==> config.mk <==
export PLATFORM = asap7
export DESIGN_NAME = wb_skid_reg_flat
export DESIGN_NICKNAME = d
export VERILOG_FILES = /design/src/rtl/wb_skid_reg_pkg.sv /design/src/rtl/wb_skid_reg_if.sv /design/src/rtl/wb_payload_reg.sv /design/src/rtl/wb_skid_reg.sv /design/src/flat_wrapper.sv
export SDC_FILE = /design/constraint.sdc
export NUM_CORES = 1
export LEC_CHECK = 0
export BUFFER_PORTS_ARGS = -buffer_cell BUFx3_ASAP7_75t_R
export CAP_MARGIN = 20
export CORE_ASPECT_RATIO = 1.25
export CORE_MARGIN = 3
export CORE_UTILIZATION = 51
export CORNER = TC
export DETAILED_ROUTE_END_ITERATION = 8
export PLACE_DENSITY = 0.78
export SLEW_MARGIN = 20
export SYNTH_ARGS = -nofsm -noshare
export SYNTH_HDL_FRONTEND = slang
export SYNTH_SLANG_ARGS = --single-unit
==> constraint.sdc <==
# times in ps, capacitances in fF
create_clock -name clk -period 290 [get_ports clk]
set_input_delay 14.5 -clock clk [delete_from_list [all_inputs] [get_ports clk]]
set_output_delay 14.5 -clock clk [all_outputs]
set_load 3 [all_outputs]
==> src/rtl/wb_skid_reg_pkg.sv <==
// Shared widths, state encoding and payload type for the EX->WB skid buffer
// and other stage buffers built the same way.
package wb_skid_reg_pkg;

    localparam int unsigned DSIZE = 16;
    localparam int unsigned ISIZE = 16;
    localparam int unsigned RSIZE = 4;

    typedef enum logic [1:0] {
        WbsEmpty = 2'd0,
        WbsOne   = 2'd1,
        WbsFull  = 2'd2
    } wbs_state_e;

    typedef struct packed {
        logic [DSIZE-1:0] aluout;
        logic [ISIZE-1:0] pc;
        logic [RSIZE-1:0] wa;
        logic             wen;
    } wb_payload_t;

endpackage

==> src/rtl/wb_skid_reg_if.sv <==
// Valid/ready write-back bus: master drives the entry, slave drives ready.
interface wb_skid_reg_if;
    import wb_skid_reg_pkg::*;

    logic             valid;
    logic             ready;
    logic [DSIZE-1:0] aluout;
    logic [ISIZE-1:0] pc;
    logic [RSIZE-1:0] wa;
    logic             wen;

    modport master (output valid, aluout, pc, wa, wen, input ready);
    modport slave  (input valid, aluout, pc, wa, wen, output ready);

endinterface

==> src/rtl/wb_payload_reg.sv <==
// Load-enabled write-back payload register with synchronous active-low clear.
module wb_payload_reg
    import wb_skid_reg_pkg::*;
(
    input  logic        clk,
    input  logic        rst,
    input  logic        load,
    input  wb_payload_t d,
    output wb_payload_t q
);

    always_ff @(posedge clk) begin
        if (!rst) begin
            q <= '0;
        end else if (load) begin
            q <= d;
        end
    end

endmodule

==> src/rtl/wb_skid_reg.sv <==
// EX->WB pipeline register: 2-entry skid buffer (main + skid) with registered
// in_ready, flush, and a retired-instruction counter.
module wb_skid_reg
    import wb_skid_reg_pkg::*;
#(
    parameter int unsigned CSIZE = 32
) (
    input  logic             clk,
    input  logic             rst,
    input  logic             flush,
    wb_skid_reg_if.slave     in_if,
    wb_skid_reg_if.master    out_if,
    output logic [CSIZE-1:0] retire_cnt
);

    wbs_state_e       state_q, state_d;
    logic             in_ready_q;
    logic             out_valid_q;
    logic [CSIZE-1:0] retire_cnt_q;

    logic        accept, consume;
    logic        main_load, main_from_skid, skid_load;
    wb_payload_t in_payload, main_d, main_q, skid_q;

    assign in_payload = {in_if.aluout, in_if.pc, in_if.wa, in_if.wen};
    assign accept     = in_if.valid & in_ready_q;
    assign consume    = out_valid_q & out_if.ready;
    assign main_d     = main_from_skid ? skid_q : in_payload;

    always_comb begin
        state_d        = state_q;
        main_load      = 1'b0;
        main_from_skid = 1'b0;
        skid_load      = 1'b0;
        unique case (state_q)
            WbsEmpty: begin
                if (accept) begin
                    state_d   = WbsOne;
                    main_load = 1'b1;
                end
            end
            WbsOne: begin
                if (accept && consume) begin
                    main_load = 1'b1;
                end else if (accept) begin
                    state_d   = WbsFull;
                    skid_load = 1'b1;
                end else if (consume) begin
                    state_d = WbsEmpty;
                end
            end
            WbsFull: begin
                // in_ready is low here, so only the drain path exists.
                if (consume) begin
                    state_d        = WbsOne;
                    main_load      = 1'b1;
                    main_from_skid = 1'b1;
                end
            end
            default: state_d = WbsEmpty;
        endcase
        // Flush drops held entries and any same-cycle accept; payload is left stale.
        if (flush) begin
            state_d   = WbsEmpty;
            main_load = 1'b0;
            skid_load = 1'b0;
        end
    end

    always_ff @(posedge clk) begin
        if (!rst) begin
            state_q      <= WbsEmpty;
            in_ready_q   <= 1'b0;
            out_valid_q  <= 1'b0;
            retire_cnt_q <= '0;
        end else begin
            state_q     <= state_d;
            in_ready_q  <= (state_d != WbsFull);
            out_valid_q <= (state_d != WbsEmpty);
            if (consume) begin
                retire_cnt_q <= retire_cnt_q + CSIZE'(1);
            end
        end
    end

    wb_payload_reg u_main (
        .clk  (clk),
        .rst  (rst),
        .load (main_load),
        .d    (main_d),
        .q    (main_q)
    );

    wb_payload_reg u_skid (
        .clk  (clk),
        .rst  (rst),
        .load (skid_load),
        .d    (in_payload),
        .q    (skid_q)
    );

    assign in_if.ready   = in_ready_q;
    assign out_if.valid  = out_valid_q;
    assign out_if.aluout = main_q.aluout;
    assign out_if.pc     = main_q.pc;
    assign out_if.wa     = main_q.wa;
    assign out_if.wen    = main_q.wen;
    assign retire_cnt    = retire_cnt_q;

endmodule
==> src/flat_wrapper.sv <==
// flat-port wrapper written by rule: the top's interface ports become plain ports
module wb_skid_reg_flat import wb_skid_reg_pkg::*;
#(
    parameter int unsigned CSIZE = 32
)
  (clk, rst, flush, retire_cnt, in_if_valid, in_if_aluout, in_if_pc, in_if_wa, in_if_wen, in_if_ready, out_if_valid, out_if_aluout, out_if_pc, out_if_wa, out_if_wen, out_if_ready);
  wb_skid_reg_if in_if_i ();
  wb_skid_reg_if out_if_i ();
  input  logic clk;
  input  logic rst;
  input  logic flush;
  output logic [CSIZE-1:0] retire_cnt;
  input wire logic [$bits(in_if_i.valid)-1:0] in_if_valid;
  input wire logic [$bits(in_if_i.aluout)-1:0] in_if_aluout;
  input wire logic [$bits(in_if_i.pc)-1:0] in_if_pc;
  input wire logic [$bits(in_if_i.wa)-1:0] in_if_wa;
  input wire logic [$bits(in_if_i.wen)-1:0] in_if_wen;
  output wire logic [$bits(in_if_i.ready)-1:0] in_if_ready;
  output wire logic [$bits(out_if_i.valid)-1:0] out_if_valid;
  output wire logic [$bits(out_if_i.aluout)-1:0] out_if_aluout;
  output wire logic [$bits(out_if_i.pc)-1:0] out_if_pc;
  output wire logic [$bits(out_if_i.wa)-1:0] out_if_wa;
  output wire logic [$bits(out_if_i.wen)-1:0] out_if_wen;
  input wire logic [$bits(out_if_i.ready)-1:0] out_if_ready;
  assign in_if_i.valid = in_if_valid;
  assign in_if_i.aluout = in_if_aluout;
  assign in_if_i.pc = in_if_pc;
  assign in_if_i.wa = in_if_wa;
  assign in_if_i.wen = in_if_wen;
  assign in_if_ready = in_if_i.ready;
  assign out_if_valid = out_if_i.valid;
  assign out_if_aluout = out_if_i.aluout;
  assign out_if_pc = out_if_i.pc;
  assign out_if_wa = out_if_i.wa;
  assign out_if_wen = out_if_i.wen;
  assign out_if_i.ready = out_if_ready;
  wb_skid_reg #(.CSIZE(CSIZE)) u_core (.clk(clk), .rst(rst), .flush(flush), .in_if(in_if_i), .out_if(out_if_i), .retire_cnt(retire_cnt));
endmodule
==> key figures, run 1 <==
Route
  • DR pass1 iterations: 4
  • Antenna-violating nets left: 0
  • Vias/cell: between 6 and 7
  • Vias: 6124
  • DRC: 0
  • DR WL/cell: between 2 and 2.5 um
  • Final wirelength: roughly 1800 um
  • Initial DRC count: 239

Synth
  • Synth Instances: 608
  • Mean Syn Cell Area: 0.1257 sq um
  • Post-synth ARST share: 0%
  • Post-synth top flop: DFFHQNx1
  • Dominant cell by count in the synthesized netlist: DFFHQNx1
  • Syn. warnings: 1
  • Post-synth cell types: 30
  • Dominant cells by area after synthesis: DFFHQNx1 (42%), OA211x2 (11%), AO21x1 (9.4%)
  • Simple-Gate Fraction of Synth Area: 22.11%
  • Top cells by count, synth: DFFHQNx1 (110), AO21x1 (82), INVx1 (75), OA211x2 (75), NAND2x1 (47)
  • Largest family of logic cells by synthesized area: compound AO/OA/AOI/OAI gates
  • Synthesized flop and latch total: 110
  • Area leader, netlist: DFFHQNx1
  • Synthesized area: approximately 76 sq um
  • Xor and xnor area share after synthesis: 0.8394%
  • Area fraction in compound gates after synthesis: 25.83%
  • Synth Net Count: 650
  • Sequential share of the synthesized area: roughly two fifths
  • Adder-cell share of the synthesized area: 0%
  • Synth top area share: 41.97%

Cells and area
  • Area Growth Syn to Fin: 26.23%
  • Antenna diodes: 0
  • Nets: roughly 840
  • Sequential cell area: around 32 sq um
  • Area taken by multi-input logic gates: roughly 37 sq um
  • Share of layout cells above drive strength 1: 43.57%
  • Fill cells: just under 800

Global routing
  • Global-route wire length before repair: 2864 um
  • Global route overflow: 0
  • Vias in the first global route: 5851
  • Largest net degree at the start of global routing: 56
  • Gr usage total: 6.449%

Power
  • Leak pwr: around 97 nW
  • Pwr/cell area: about 8600 nW/um^2
  • Power Total: 0.0008294 W
  • VDD IR-drop max: about 7000 uV

CTS
  • Max Buffers Root-to-Sink: 2
  • TritonCTS buffer count: 9
  • Worst-Skew Late Latency: 66 ps
  • CTS tree: built
  • Clock Pin Slew Worst Setup and Hold Paths: 29 ps
  • # H-tree levels: 3
  • CTS Sinks: 110
  • CTS Root Cell: BUFx4

Timing
  • Final setup fails: 0
  • Clk_skew: 4.541 ps
  • FMAX: 3534 MHz
  • RSZ-0062 raised after global routing: no
  • Slew @ Worst Pin: 139.6 ps
  • Post-route minimum period: ~280 ps
  • Setup_tns: 0 ps
  • Final hold violations: 0
  • Slew Limit Fails: 0
  • Worst slew margin: approximately 56%
  • Fin crit share: about 98%

Placed design
  • PortBufs: 112
  • RePlAce Congestion: around 0.53
  • Post-DP HPWL: 1332 um

Floorplanning
  • Floorplan row count: 49
  • Die footprint: 333.7 sq um
  • Core area: 144.3 sq um
  • Ports: 113
  • DIE HEIGHT: 19.69 um
  • Effective utilization at floorplan: 52.96%
  • Die W: 16.95 um

Critical path
  • Origin of the worst setup path: u_core.retire_cnt[14]
  • Critical path class: flip-flop to flip-flop
  • Required time of the critical path: 343 ps
  • R2R setup slack: 7 ps
  • Startpoint types: flip-flop
  • Crit end category: flip-flop
  • Data arrival time of the critical path: 336 ps
  • Critical path fanouts, max: 6
  • Worst Reg-to-Reg Cells: 5
  • Critical path endpoint: u_core.retire_cnt[28]
  • Reg2reg start: u_core.retire_cnt[14]
  • Worst flop-to-flop path endpoint: u_core.retire_cnt[28]

Status
  • Outcome: finished clean

Min path
  • HP Class: input pin to flip-flop

Job
  • MaxCap Viol Count: 0
-- power breakdown --
part | switching (W) | total [W] | leakage (nW) | internal (W)
Clock | 0.000141 | 0.000256 | 2.39 | 0.000115
Combinational | 0.0000502 | 0.000111 | 70.3 | 0.0000605
Sequential | 0.00000398 | 0.000463 | 24.2 | 0.000459
Total | 0.000195 | 0.000829 | 96.9 | 0.000634
-- cell usage in the layout (no fill, tap or decap), drive strengths merged, types with 3 or more instances in the layout --
| cell type | synthesis | final |
|---|---|---|
| AND2 | 7 | 7 |
| AND3 | 22 | 22 |
| AND4 | 5 | 5 |
| AND5 | 3 | 3 |
| AO21 | 82 | 82 |
| AOI21 | 5 | 5 |
| BUF | 45 | 235 |
| DFFHQN | 110 | 110 |
| INV | 80 | 82 |
| NAND2 | 47 | 47 |
| NOR2 | 41 | 41 |
| OA21 | 6 | 6 |
| OA211 | 75 | 75 |
| OAI21 | 13 | 13 |
| OR2 | 6 | 6 |
| OR3 | 24 | 25 |
| OR4 | 16 | 16 |
| OR5 | 10 | 10 |
| XNOR2 | 4 | 4 |
-- how the worst min path moves through the flow --
| stage | startpoint | to | slack, ps | depth (start not counted) |
|---|---|---|---|---|
| 2_1_floorplan | in_if_pc[5] | u_core.u_skid.q[10] | 34 | 1 |
| 3_3_place_gp | in_if_pc[12] | u_core.u_skid.q[17] | 50 | 2 |
| 3_5_place_dp | in_if_pc[12] | u_core.u_skid.q[17] | 50 | 2 |
| 4_1_cts | out_if_ready | u_core.retire_cnt[0] | 5 | 4 |
| 5_1_grt | out_if_ready | u_core.retire_cnt[0] | 3 | 4 |
| 6_report | rst | u_core.retire_cnt[13] | 6 | 2 |
-- state kept, by name (all words and copies together) (netlist names) --
name / cells
u_core.u_main.q: 37
u_core.u_skid.q: 37
u_core.retire_cnt: 32
u_core.state_q: 2
u_core.in_if.ready: 1
u_core.out_if.valid: 1
-- final cells by class --
type                    instances  area share, %
clock buffers                  13          1.768
clock inverters                 2         0.1511
inverters                      80          3.703
multi-input cells             374          38.75
flip-flops and latches        110          33.25
well taps                      98          2.962
repair buffers                222          19.42
-- critical path, stage by stage (launching register included) --
cell and delay, ps:
DFFHQNx1 62, OR4x1 45, OR5x2 63, OR5x1 58, OAI21x1 16, AND3x1 26
-- stage by stage --
| stage | instance area [sq um] | cells | utilization (%) | setup slack, ps | hold WS [ps] |
|---|---|---|---|---|---|
| 2_1_floorplan | 76.43 | 608 | - | -7.622 | 33.90 |
| 3_3_place_gp | 88.79 | 805 | 61.53 | 7.518 | 49.97 |
| 3_5_place_dp | 88.79 | 805 | 61.53 | 1.570 | 50.13 |
| 4_1_cts | 96.11 | 895 | 66.60 | 0.6173 | 4.516 |
| 5_1_grt | 96.48 | 899 | 66.85 | 2.481 | 2.830 |
| 6_report | 96.48 | 899 | 66.85 | 6.995 | 6.324 |
-- cells by family after synthesis --
group	Yosys count
AOI/OAI and AO/OA	186
xor gates and xnor gates	4
buffers and inverters	125
DFF	110
and+or+nand+nor	183
-- what timing repair did --
item                                    4_1_cts  5_1_grt
endpoints found under the setup margin        0        7
setup buffers                                 0        3
gates resized for setup                       0        1
endpoints found under the hold margin        75        0
hold buffers                                 75        0
-- per-layer routing --
metal	track usage (%)	wire length, um	up-vias
M6	0	0	0
M2	13.28	643	3240
M7	0	0	-
M5	2.082	86	0
M4	3.580	235	59
M1	-	-	2477
M3	12.53	868	348
Note: power is estimated with default switching activity, not from simulation.
==> inputs of run 2 (changes only) <==
--- a/config.mk
+++ b/config.mk
@@ -12,6 +12,7 @@
 export CORE_UTILIZATION = 51
 export CORNER = TC
 export DETAILED_ROUTE_END_ITERATION = 8
+export MAX_ROUTING_LAYER = M5
 export PLACE_DENSITY = 0.78
 export SLEW_MARGIN = 20
 export SYNTH_ARGS = -nofsm -noshare
==> run 2 against run 1 <==
Net effect:
- sequential cell count is the same
- setup slack lost 0.48 ps
- core utilization grew 0.68 points
- die area is the same
- register-to-register slack is essentially flat
- final area grew 1.0%
- first-iteration DRC count shrank 12%
- maximum frequency shrank 0.17%
- global-route usage grew 2.0 points
- critical path depth is the same
- wire length grew 0.38%
- clock-buffer cell count grew 1
- critical path type unchanged
- highest routed layer unchanged
==> key figures, run 2 (synthesis gave the netlist of run 1 again) <==
Status
  • Outcome: finished clean

Route
  • WL M2: 646 um (+0.47%)
  • Vias/cell: 6.758 (-0.80%)
  • Initial DRC count: 210 (-12%)
  • DR WL/cell: 2.048 um (+0.38%)
  • Vias: 6075 (-0.80%)
  • Antenna-violating nets left: 0 (unchanged)
  • Routed wl M3: 891 um (+2.6%)
  • Uppermost routed layer: M5
  • Final wirelength: 1841 um (+0.38%)
  • DR pass1 iterations: 3 (-1)
  • M4 wire length: 224 um (-4.7%)
  • DRC: 0 (unchanged)

Cells and area
  • Post-Layout Inst Area: 97.45 sq um (+1.0%)
  • Commonest non-fill, non-tap cell in the layout: BUFx3
  • Share of layout cells above drive strength 1: 43.45% (-0.12 points)
  • Area Growth Syn to Fin: 27.51%
  • Most frequent cells in the layout: BUFx3 (138), DFFHQNx1 (110), AO21x1 (82), BUFx2 (77)
  • Nets: 838 (-0.12%)
  • Antenna diodes: 0 (unchanged)

Critical path
  • Crit-path slowest cell: OR4x1
  • Data arrival time of the critical path: 350 ps (+14 ps)
  • Critical path class: flip-flop to flip-flop
  • Required time of the critical path: 356 ps (+13 ps)
  • Crit path cell chain: OR4x1 > OR2x2 > OR4x1 > OR5x1 > AND3x1
  • Reg2reg start: u_core.retire_cnt[14]
  • Worst Reg-to-Reg Cells: 5 (unchanged)
  • Startpoint types: flip-flop
  • Critical path fanouts, max: 9 (+3)
  • Crit end category: flip-flop
  • Most used cell, CP: OR4x1
  • Worst flop-to-flop path endpoint: u_core.retire_cnt[19]
  • R2R setup slack: 7 ps (about the same)
  • CP max stage delay: 67 ps (+4 ps)

Min path
  • HP Class: input pin to flip-flop
  • Hold Path Sink: u_core.u_skid.q[17]
  • Worst Hold Depth: 4 (+2)
  • Hold Startpoint: in_if_pc[12]

Global routing
  • Gr usage total: 8.440% (+2.0 points)
  • Global-route wire length before repair: 2877 um (+0.45%)
  • Global route overflow: 0 (unchanged)
  • Vias in the first global route: 5805 (-0.79%)
  • Largest net degree at the start of global routing: 62 (+11%)

Floorplanning
  • Die footprint: 333.7 sq um (unchanged)
  • Die W: 16.95 um (unchanged)
  • Effective utilization at floorplan: 52.96% (unchanged)
  • Core area: 144.3 sq um (unchanged)
  • Floorplan row count: 49 (unchanged)
  • DIE HEIGHT: 19.69 um (unchanged)
  • Ports: 113 (unchanged)

CTS
  • Clock Pin Slew Worst Setup and Hold Paths: 33 ps (+4 ps)
  • TritonCTS buffer count: 9 (unchanged)
  • Post-CTS Resized: 0 (unchanged)
  • CTS tree: built
  • Worst-Skew Late Latency: 67 ps (about the same)
  • CTS Root Cell: BUFx4
  • Max Buffers Root-to-Sink: 2 (unchanged)
  • # H-tree levels: 3 (unchanged)
  • CTS Sinks: 110 (unchanged)

Power
  • Pwr/cell area: 9149 nW/um^2 (+6.4%)
  • VDD IR-drop max: 4629 uV (-32%)
  • Leak pwr: 97.72 nW (+0.80%)
  • Power Total: 0.0008916 W (+7.5%)

Timing
  • Worst hold margin: 7.587 ps (+1.262 ps)
  • Worst slew margin: 61.46% (+5.1 points)
  • Clk_skew: 5.368 ps (+0.8275 ps)
  • RSZ-0062 raised after global routing: no
  • FMAX: 3528 MHz (-0.17%)
  • Post-route minimum period: 283.5 ps (+0.4769 ps)
  • Slew @ Worst Pin: 123.3 ps (-16.24 ps)
  • Fin crit share: 97.75% (+0.16 points)
  • Slew Limit Fails: 0 (unchanged)
  • Final hold violations: 0 (unchanged)
  • Final setup fails: 0 (unchanged)

Placed design
  • Post-DP HPWL: 1334 um (+0.15%)
  • DP Area: 88.70 sq um (about the same)
  • PortBufs: 112 (unchanged)
  • RePlAce Congestion: 0.5607 (+5.0%)

Job
  • MaxCap Viol Count: 0 (unchanged)
==> run 2: where the power goes <==
part           leakage [nW]  internal [W]  switching, W  total, W
Clock                  3.54      0.000165      0.000153  0.000318
Combinational          69.9     0.0000605     0.0000501  0.000111
Sequential             24.2      0.000459    0.00000396  0.000463
==> run 2: cell type report <==
cell class	count	area (sq um)
Tap cell	98	2.858
Clock inverter	2	0.6415
Fill cell	760	46.86
Timing Repair Buffer	221	18.62
Clock buffer	14	2.318
Inverter	80	3.572
Sequential cell	110	32.08
Multi-Input combinational cell	374	37.37
==> run 2: layer usage <==
metal	global-route usage [%]	up-vias
M4	3.298	69
M6	-	0
M1	-	2477
M5	1.976	0
M2	13.19	3190
M7	-	-
M3	13.10	339
==> run 2: what timing repair did <==
item                       in CTS  in global routing
cloned                          0                  1
pin swaps                       1                  2
hold buffers                   77                  0
hold endpoints to repair       90                  0
setup buffers                   0                  1
setup endpoints to repair       1                  5
==> run 2: through the flow <==
step                instances  TNS (ps)  utilization, %  setup WS [ps]
CTS                       897         0           67.41         0.8907
detailed placement        804         0           61.47         0.5105
global route              899         0           67.53          2.317
global placement          804         0           61.47          7.618
floorplan                 608    -29.60               -         -7.622
finish                    899         0           67.53          6.518
==> run 2: worst max-delay path by stage <==
| stage | from | endpoint | depth (start not counted) |
|---|---|---|---|
| final | u_core.retire_cnt[14] | u_core.retire_cnt[19] | 5 |
| after global routing | u_core.retire_cnt[14] | u_core.retire_cnt[19] | 5 |
| after detailed placement | u_core.retire_cnt[9] | u_core.retire_cnt[30] | 5 |
| after CTS | u_core.retire_cnt[9] | u_core.retire_cnt[30] | 5 |
| after global placement | u_core.retire_cnt[9] | u_core.retire_cnt[26] | 5 |
| after floorplan | u_core.retire_cnt[10] | u_core.retire_cnt[18] | 6 |
==> run 2: critical path, delay by kind of cell (launching register included) <==
family        cells  cell delay [ps]
simple gates      5              218
flops             1               64
==> inputs of run 3 (changes only) <==
--- a/config.mk
+++ b/config.mk
@@ -9,12 +9,14 @@
 export CAP_MARGIN = 20
 export CORE_ASPECT_RATIO = 1.25
 export CORE_MARGIN = 3
-export CORE_UTILIZATION = 51
+export CORE_UTILIZATION = 52
 export CORNER = TC
 export DETAILED_ROUTE_END_ITERATION = 8
 export MAX_ROUTING_LAYER = M5
-export PLACE_DENSITY = 0.78
+export PLACE_DENSITY = 0.79
 export SLEW_MARGIN = 20
 export SYNTH_ARGS = -nofsm -noshare
 export SYNTH_HDL_FRONTEND = slang
+export SYNTH_HIERARCHICAL = 1
+export SYNTH_MINIMUM_KEEP_SIZE = 0
 export SYNTH_SLANG_ARGS = --single-unit
==> run 3 against run 2 <==
Net effect:
- maximum frequency grew 0.75%
- power is 12% lower
- area after synthesis increased by 11%
- hold slack lost 2.9 ps
- synthesized cell count is 15% higher
- die area up 5.8%
- final area grew 5.7%
- combinational power down 15%
- setup slack improved by 2.1 ps
- global-route usage is 0.44 points lower
- largest power group unchanged
- clock-buffer cell count unchanged
- clock skew is 0.82 ps lower
==> key figures, run 3 <==
Timing
  • RSZ-0062 raised after global routing: no
  • Worst hold margin: 4.732 ps (-2.855 ps)
  • Final setup fails: 0 (unchanged)
  • Slew @ Worst Pin: 132.0 ps (+8.712 ps)
  • Worst slew margin: 58.74% (-2.7 points)
  • Post-route minimum period: 281.4 ps (-2.116 ps)
  • Fin crit share: 97.02% (-0.73 points)
  • Final hold violations: 0 (unchanged)
  • Clk_skew: 4.545 ps (-0.8230 ps)
  • Slew Limit Fails: 0 (unchanged)
  • FMAX: 3554 MHz (+0.75%)

Synth
  • Sequential share of the synthesized area: 37.86% (-4.1 points)
  • Mean Syn Cell Area: 0.1214 sq um (-3.4%)
  • Synth Instances: 698 (+15%)
  • Adder-cell share of the synthesized area: 0% (unchanged)
  • Synth Net Count: 740 (+14%)
  • Simple-Gate Fraction of Synth Area: 31.22% (+9.1 points)
  • Xor and xnor area share after synthesis: 3.046% (+2.2 points)
  • Largest family of logic cells by synthesized area: simple AND/OR/NAND/NOR gates
  • Dominant cell by count in the synthesized netlist: INVx1
  • Syn. warnings: 35 (+34)
  • Post-synth ARST share: 0% (unchanged)
  • Dominant cells by area after synthesis: DFFHQNx1 (38%), OA21x2 (8.9%), NOR2x1 (7.8%)
  • Synth top area share: 37.86% (-4.1 points)
  • Area fraction in compound gates after synthesis: 15.87% (-10 points)
  • Area leader, netlist: DFFHQNx1
  • Synthesized flop and latch total: 110 (unchanged)
  • Top cells by count, synth: INVx1 (116), DFFHQNx1 (110), NOR2x1 (76)
  • Post-synth cell types: 28 (-6.7%)
  • Post-synth top flop: DFFHQNx1
  • Synthesized area: 84.72 sq um (+11%)

Critical path
  • Crit path cell chain: OR4x1 > OR5x2 > OR3x2 > OAI21x1 > AND3x2
  • Startpoint types: flip-flop
  • CP top delay family: simple AND/OR/NAND/NOR gates
  • Critical path fanouts, max: 6 (-3)
  • Data arrival time of the critical path: 336 ps (-14 ps)
  • Worst flop-to-flop path endpoint: u_core/retire_cnt[26]
  • Reg2reg start: u_core/retire_cnt[13]
  • Buf/Inv on CP: 0 (unchanged)
  • Worst Reg-to-Reg Cells: 5 (unchanged)
  • Critical path class: flip-flop to flip-flop
  • Required time of the critical path: 345 ps (-12 ps)
  • R2R setup slack: 9 ps (+2 ps)
  • Crit-path slowest cell: OR5x2
  • Crit end category: flip-flop
  • CP max stage delay: 66 ps (about the same)

Global routing
  • GR peak layer: M3
  • Global route overflow: 0 (unchanged)
  • M2 Usage GRT: 11.93% (-1.3 points)
  • Global-route wire length before repair: 2856 um (-0.73%)
  • Gr usage total: 7.999% (-0.44 points)
  • Largest net degree at the start of global routing: 64 (+3.2%)
  • M3 Use GR: 12.14% (-0.96 points)
  • Vias in the first global route: 5886 (+1.4%)
  • GRT M4 Usage: 3.797% (+0.50 points)

Power
  • Power Total: 0.0007889 W (-12%)
  • Pwr/cell area: 7660 nW/um^2 (-16%)
  • Clock power share: 29.7% (-6.0 points)
  • Switching portion of total power: 23.41% (+0.18 points)
  • VDD IR-drop max: 2890 uV (-38%)
  • Leak pwr: 116.7 nW (+19%)
  • P_sw: 0.0001847 W (-11%)
  • Internal power: 0.0006041 W (-12%)
  • Comb power frac: 12.0% (-0.4 points)
  • Flop pwr share: 58.3% (+6.4 points)

Route
  • DR pass1 iterations: 3 (unchanged)
  • DR WL/cell: 1.841 um (-10%)
  • Vias: 5968 (-1.8%)
  • Initial DRC count: 80 (-62%)
  • DRC: 0 (unchanged)
  • Antenna-violating nets left: 0 (unchanged)
  • Vias/cell: 6.071 (-10%)
  • Final wirelength: 1810 um (-1.7%)

Cells and area
  • Share of layout cells above drive strength 1: 48.47% (+5.0 points)
  • Post-Layout Cell Count: 983 (+9.3%)
  • Antenna diodes: 0 (unchanged)
  • Commonest non-fill, non-tap cell in the layout: BUFx3
  • Most frequent cells in the layout: BUFx3 (137), INVx1 (113), DFFHQNx1 (110), NOR2x1 (76), OA21x2 (74)
  • Area Growth Syn to Fin: 21.55%
  • Post-Layout Inst Area: 103.0 sq um (+5.7%)
  • Post-layout util: 65.95% (-1.6 points)
  • Nets: 920 (+9.8%)

CTS
  • Clock Pin Slew Worst Setup and Hold Paths: 29 ps (-4 ps)
  • CTS Root Cell: BUFx4
  • TritonCTS buffer count: 9 (unchanged)
  • CTS tree: built
  • CTS Sinks: 110 (unchanged)
  • # H-tree levels: 3 (unchanged)
  • Max Buffers Root-to-Sink: 2 (unchanged)
  • Worst-Skew Late Latency: 66 ps (about the same)

Placed design
  • DP Area: 96.56 sq um (+8.9%)
  • Post-DP HPWL: 1357 um (+1.7%)
  • Cells after DPL: 905 (+13%)
  • PortBufs: 112 (unchanged)
  • RePlAce Congestion: 0.5651 (+0.78%)

Floorplanning
  • Effective utilization at floorplan: 54.26% (+1.3 points)
  • DIE HEIGHT: 20.27 um (+3.0%)
  • Floorplan row count: 51 (+4.1%)
  • Die footprint: 353.0 sq um (+5.8%)
  • Die W: 17.42 um (+2.8%)
  • Core area: 156.2 sq um (+8.2%)
  • Ports: 113 (unchanged)

Status
  • Outcome: finished clean

Min path
  • Hold Startpoint: in_if_aluout[11]
  • HP Class: input pin to flip-flop
  • Hold Path Sink: u_core/u_skid/q[32]
  • Worst Hold Depth: 4 (unchanged)

Job
  • MaxCap Viol Count: 0 (unchanged)
[run 3: repair_timing]
action / CTS / global route
endpoints found under the setup margin: 0 / 5
hold buffers: 51 / 13
setup buffers: 0 / 0
endpoints found under the hold margin: 57 / 13
gates resized for setup: 0 / 4
[run 3: cell type report]
class | count | area [sq um]
Clock buffer | 14 | 1.589
Fill cell | 799 | 53.17
Inverter | 116 | 5.132
Multi-Input combinational cell | 429 | 42.78
Sequential cell | 110 | 32.08
Tap cell | 102 | 2.974
Timing Repair Buffer | 212 | 18.43
[run 3: worst max-delay path by stage]
stage	from	to	slack (ps)	cells past startpoint
global placement	u_core/retire_cnt[7]	u_core/retire_cnt[23]	8	5
global route	u_core/retire_cnt[7]	u_core/retire_cnt[23]	1	5
CTS	u_core/state_q[1]	u_core/u_skid/q[36]	5	8
finish	u_core/retire_cnt[13]	u_core/retire_cnt[26]	9	5
detailed placement	u_core/retire_cnt[6]	u_core/retire_cnt[23]	4	5
floorplan	u_core/out_if.valid	u_core/u_skid/q[12]	-11	10
[run 3: worst min-delay path, stage by stage]
cell	delay (ps)
BUFx2	15
BUFx3	17
AND2x4	18
OA21x2	23
[run 3: stage by stage]
| step | worst slack [ps] | TNS [ps] |
|---|---|---|
| after floorplan | -10.75 | -276.3 |
| after global placement | 8.283 | 0 |
| after detailed placement | 4.423 | 0 |
| after CTS | 4.708 | 0 |
| after global routing | 1.188 | 0 |
| final | 8.633 | 0 |
[run 3: kinds of logic (layout without fill, tap and decap cells)]
logic type	count (synthesis)	in the layout
flops	110	110
simple gates	279	279
xor+xnor	16	16
compound gates	134	134
buf+inv	159	342
[run 3: power groups by stage]
stage	combinational [W]	clock, W	sequential [W]
after floorplan	0.0000553	0	0.000479
after detailed placement	0.0000803	0	0.000480
after global routing	0.0000994	0.000249	0.000460
after CTS	0.0000924	0.000238	0.000460
after global placement	0.0000797	0	0.000480
final	0.0000946	0.000234	0.000460
[run 3: per-layer routing]
layer / vias up / wire length (um) / share of wire (%)
M1: 2557 / - / -
M2: 3095 / 662 / 37
M3: 241 / 841 / 46
M4: 75 / 219 / 12
M5: 0 / 86 / 4.8
M6: 0 / 0 / 0
M7: - / 0 / 0
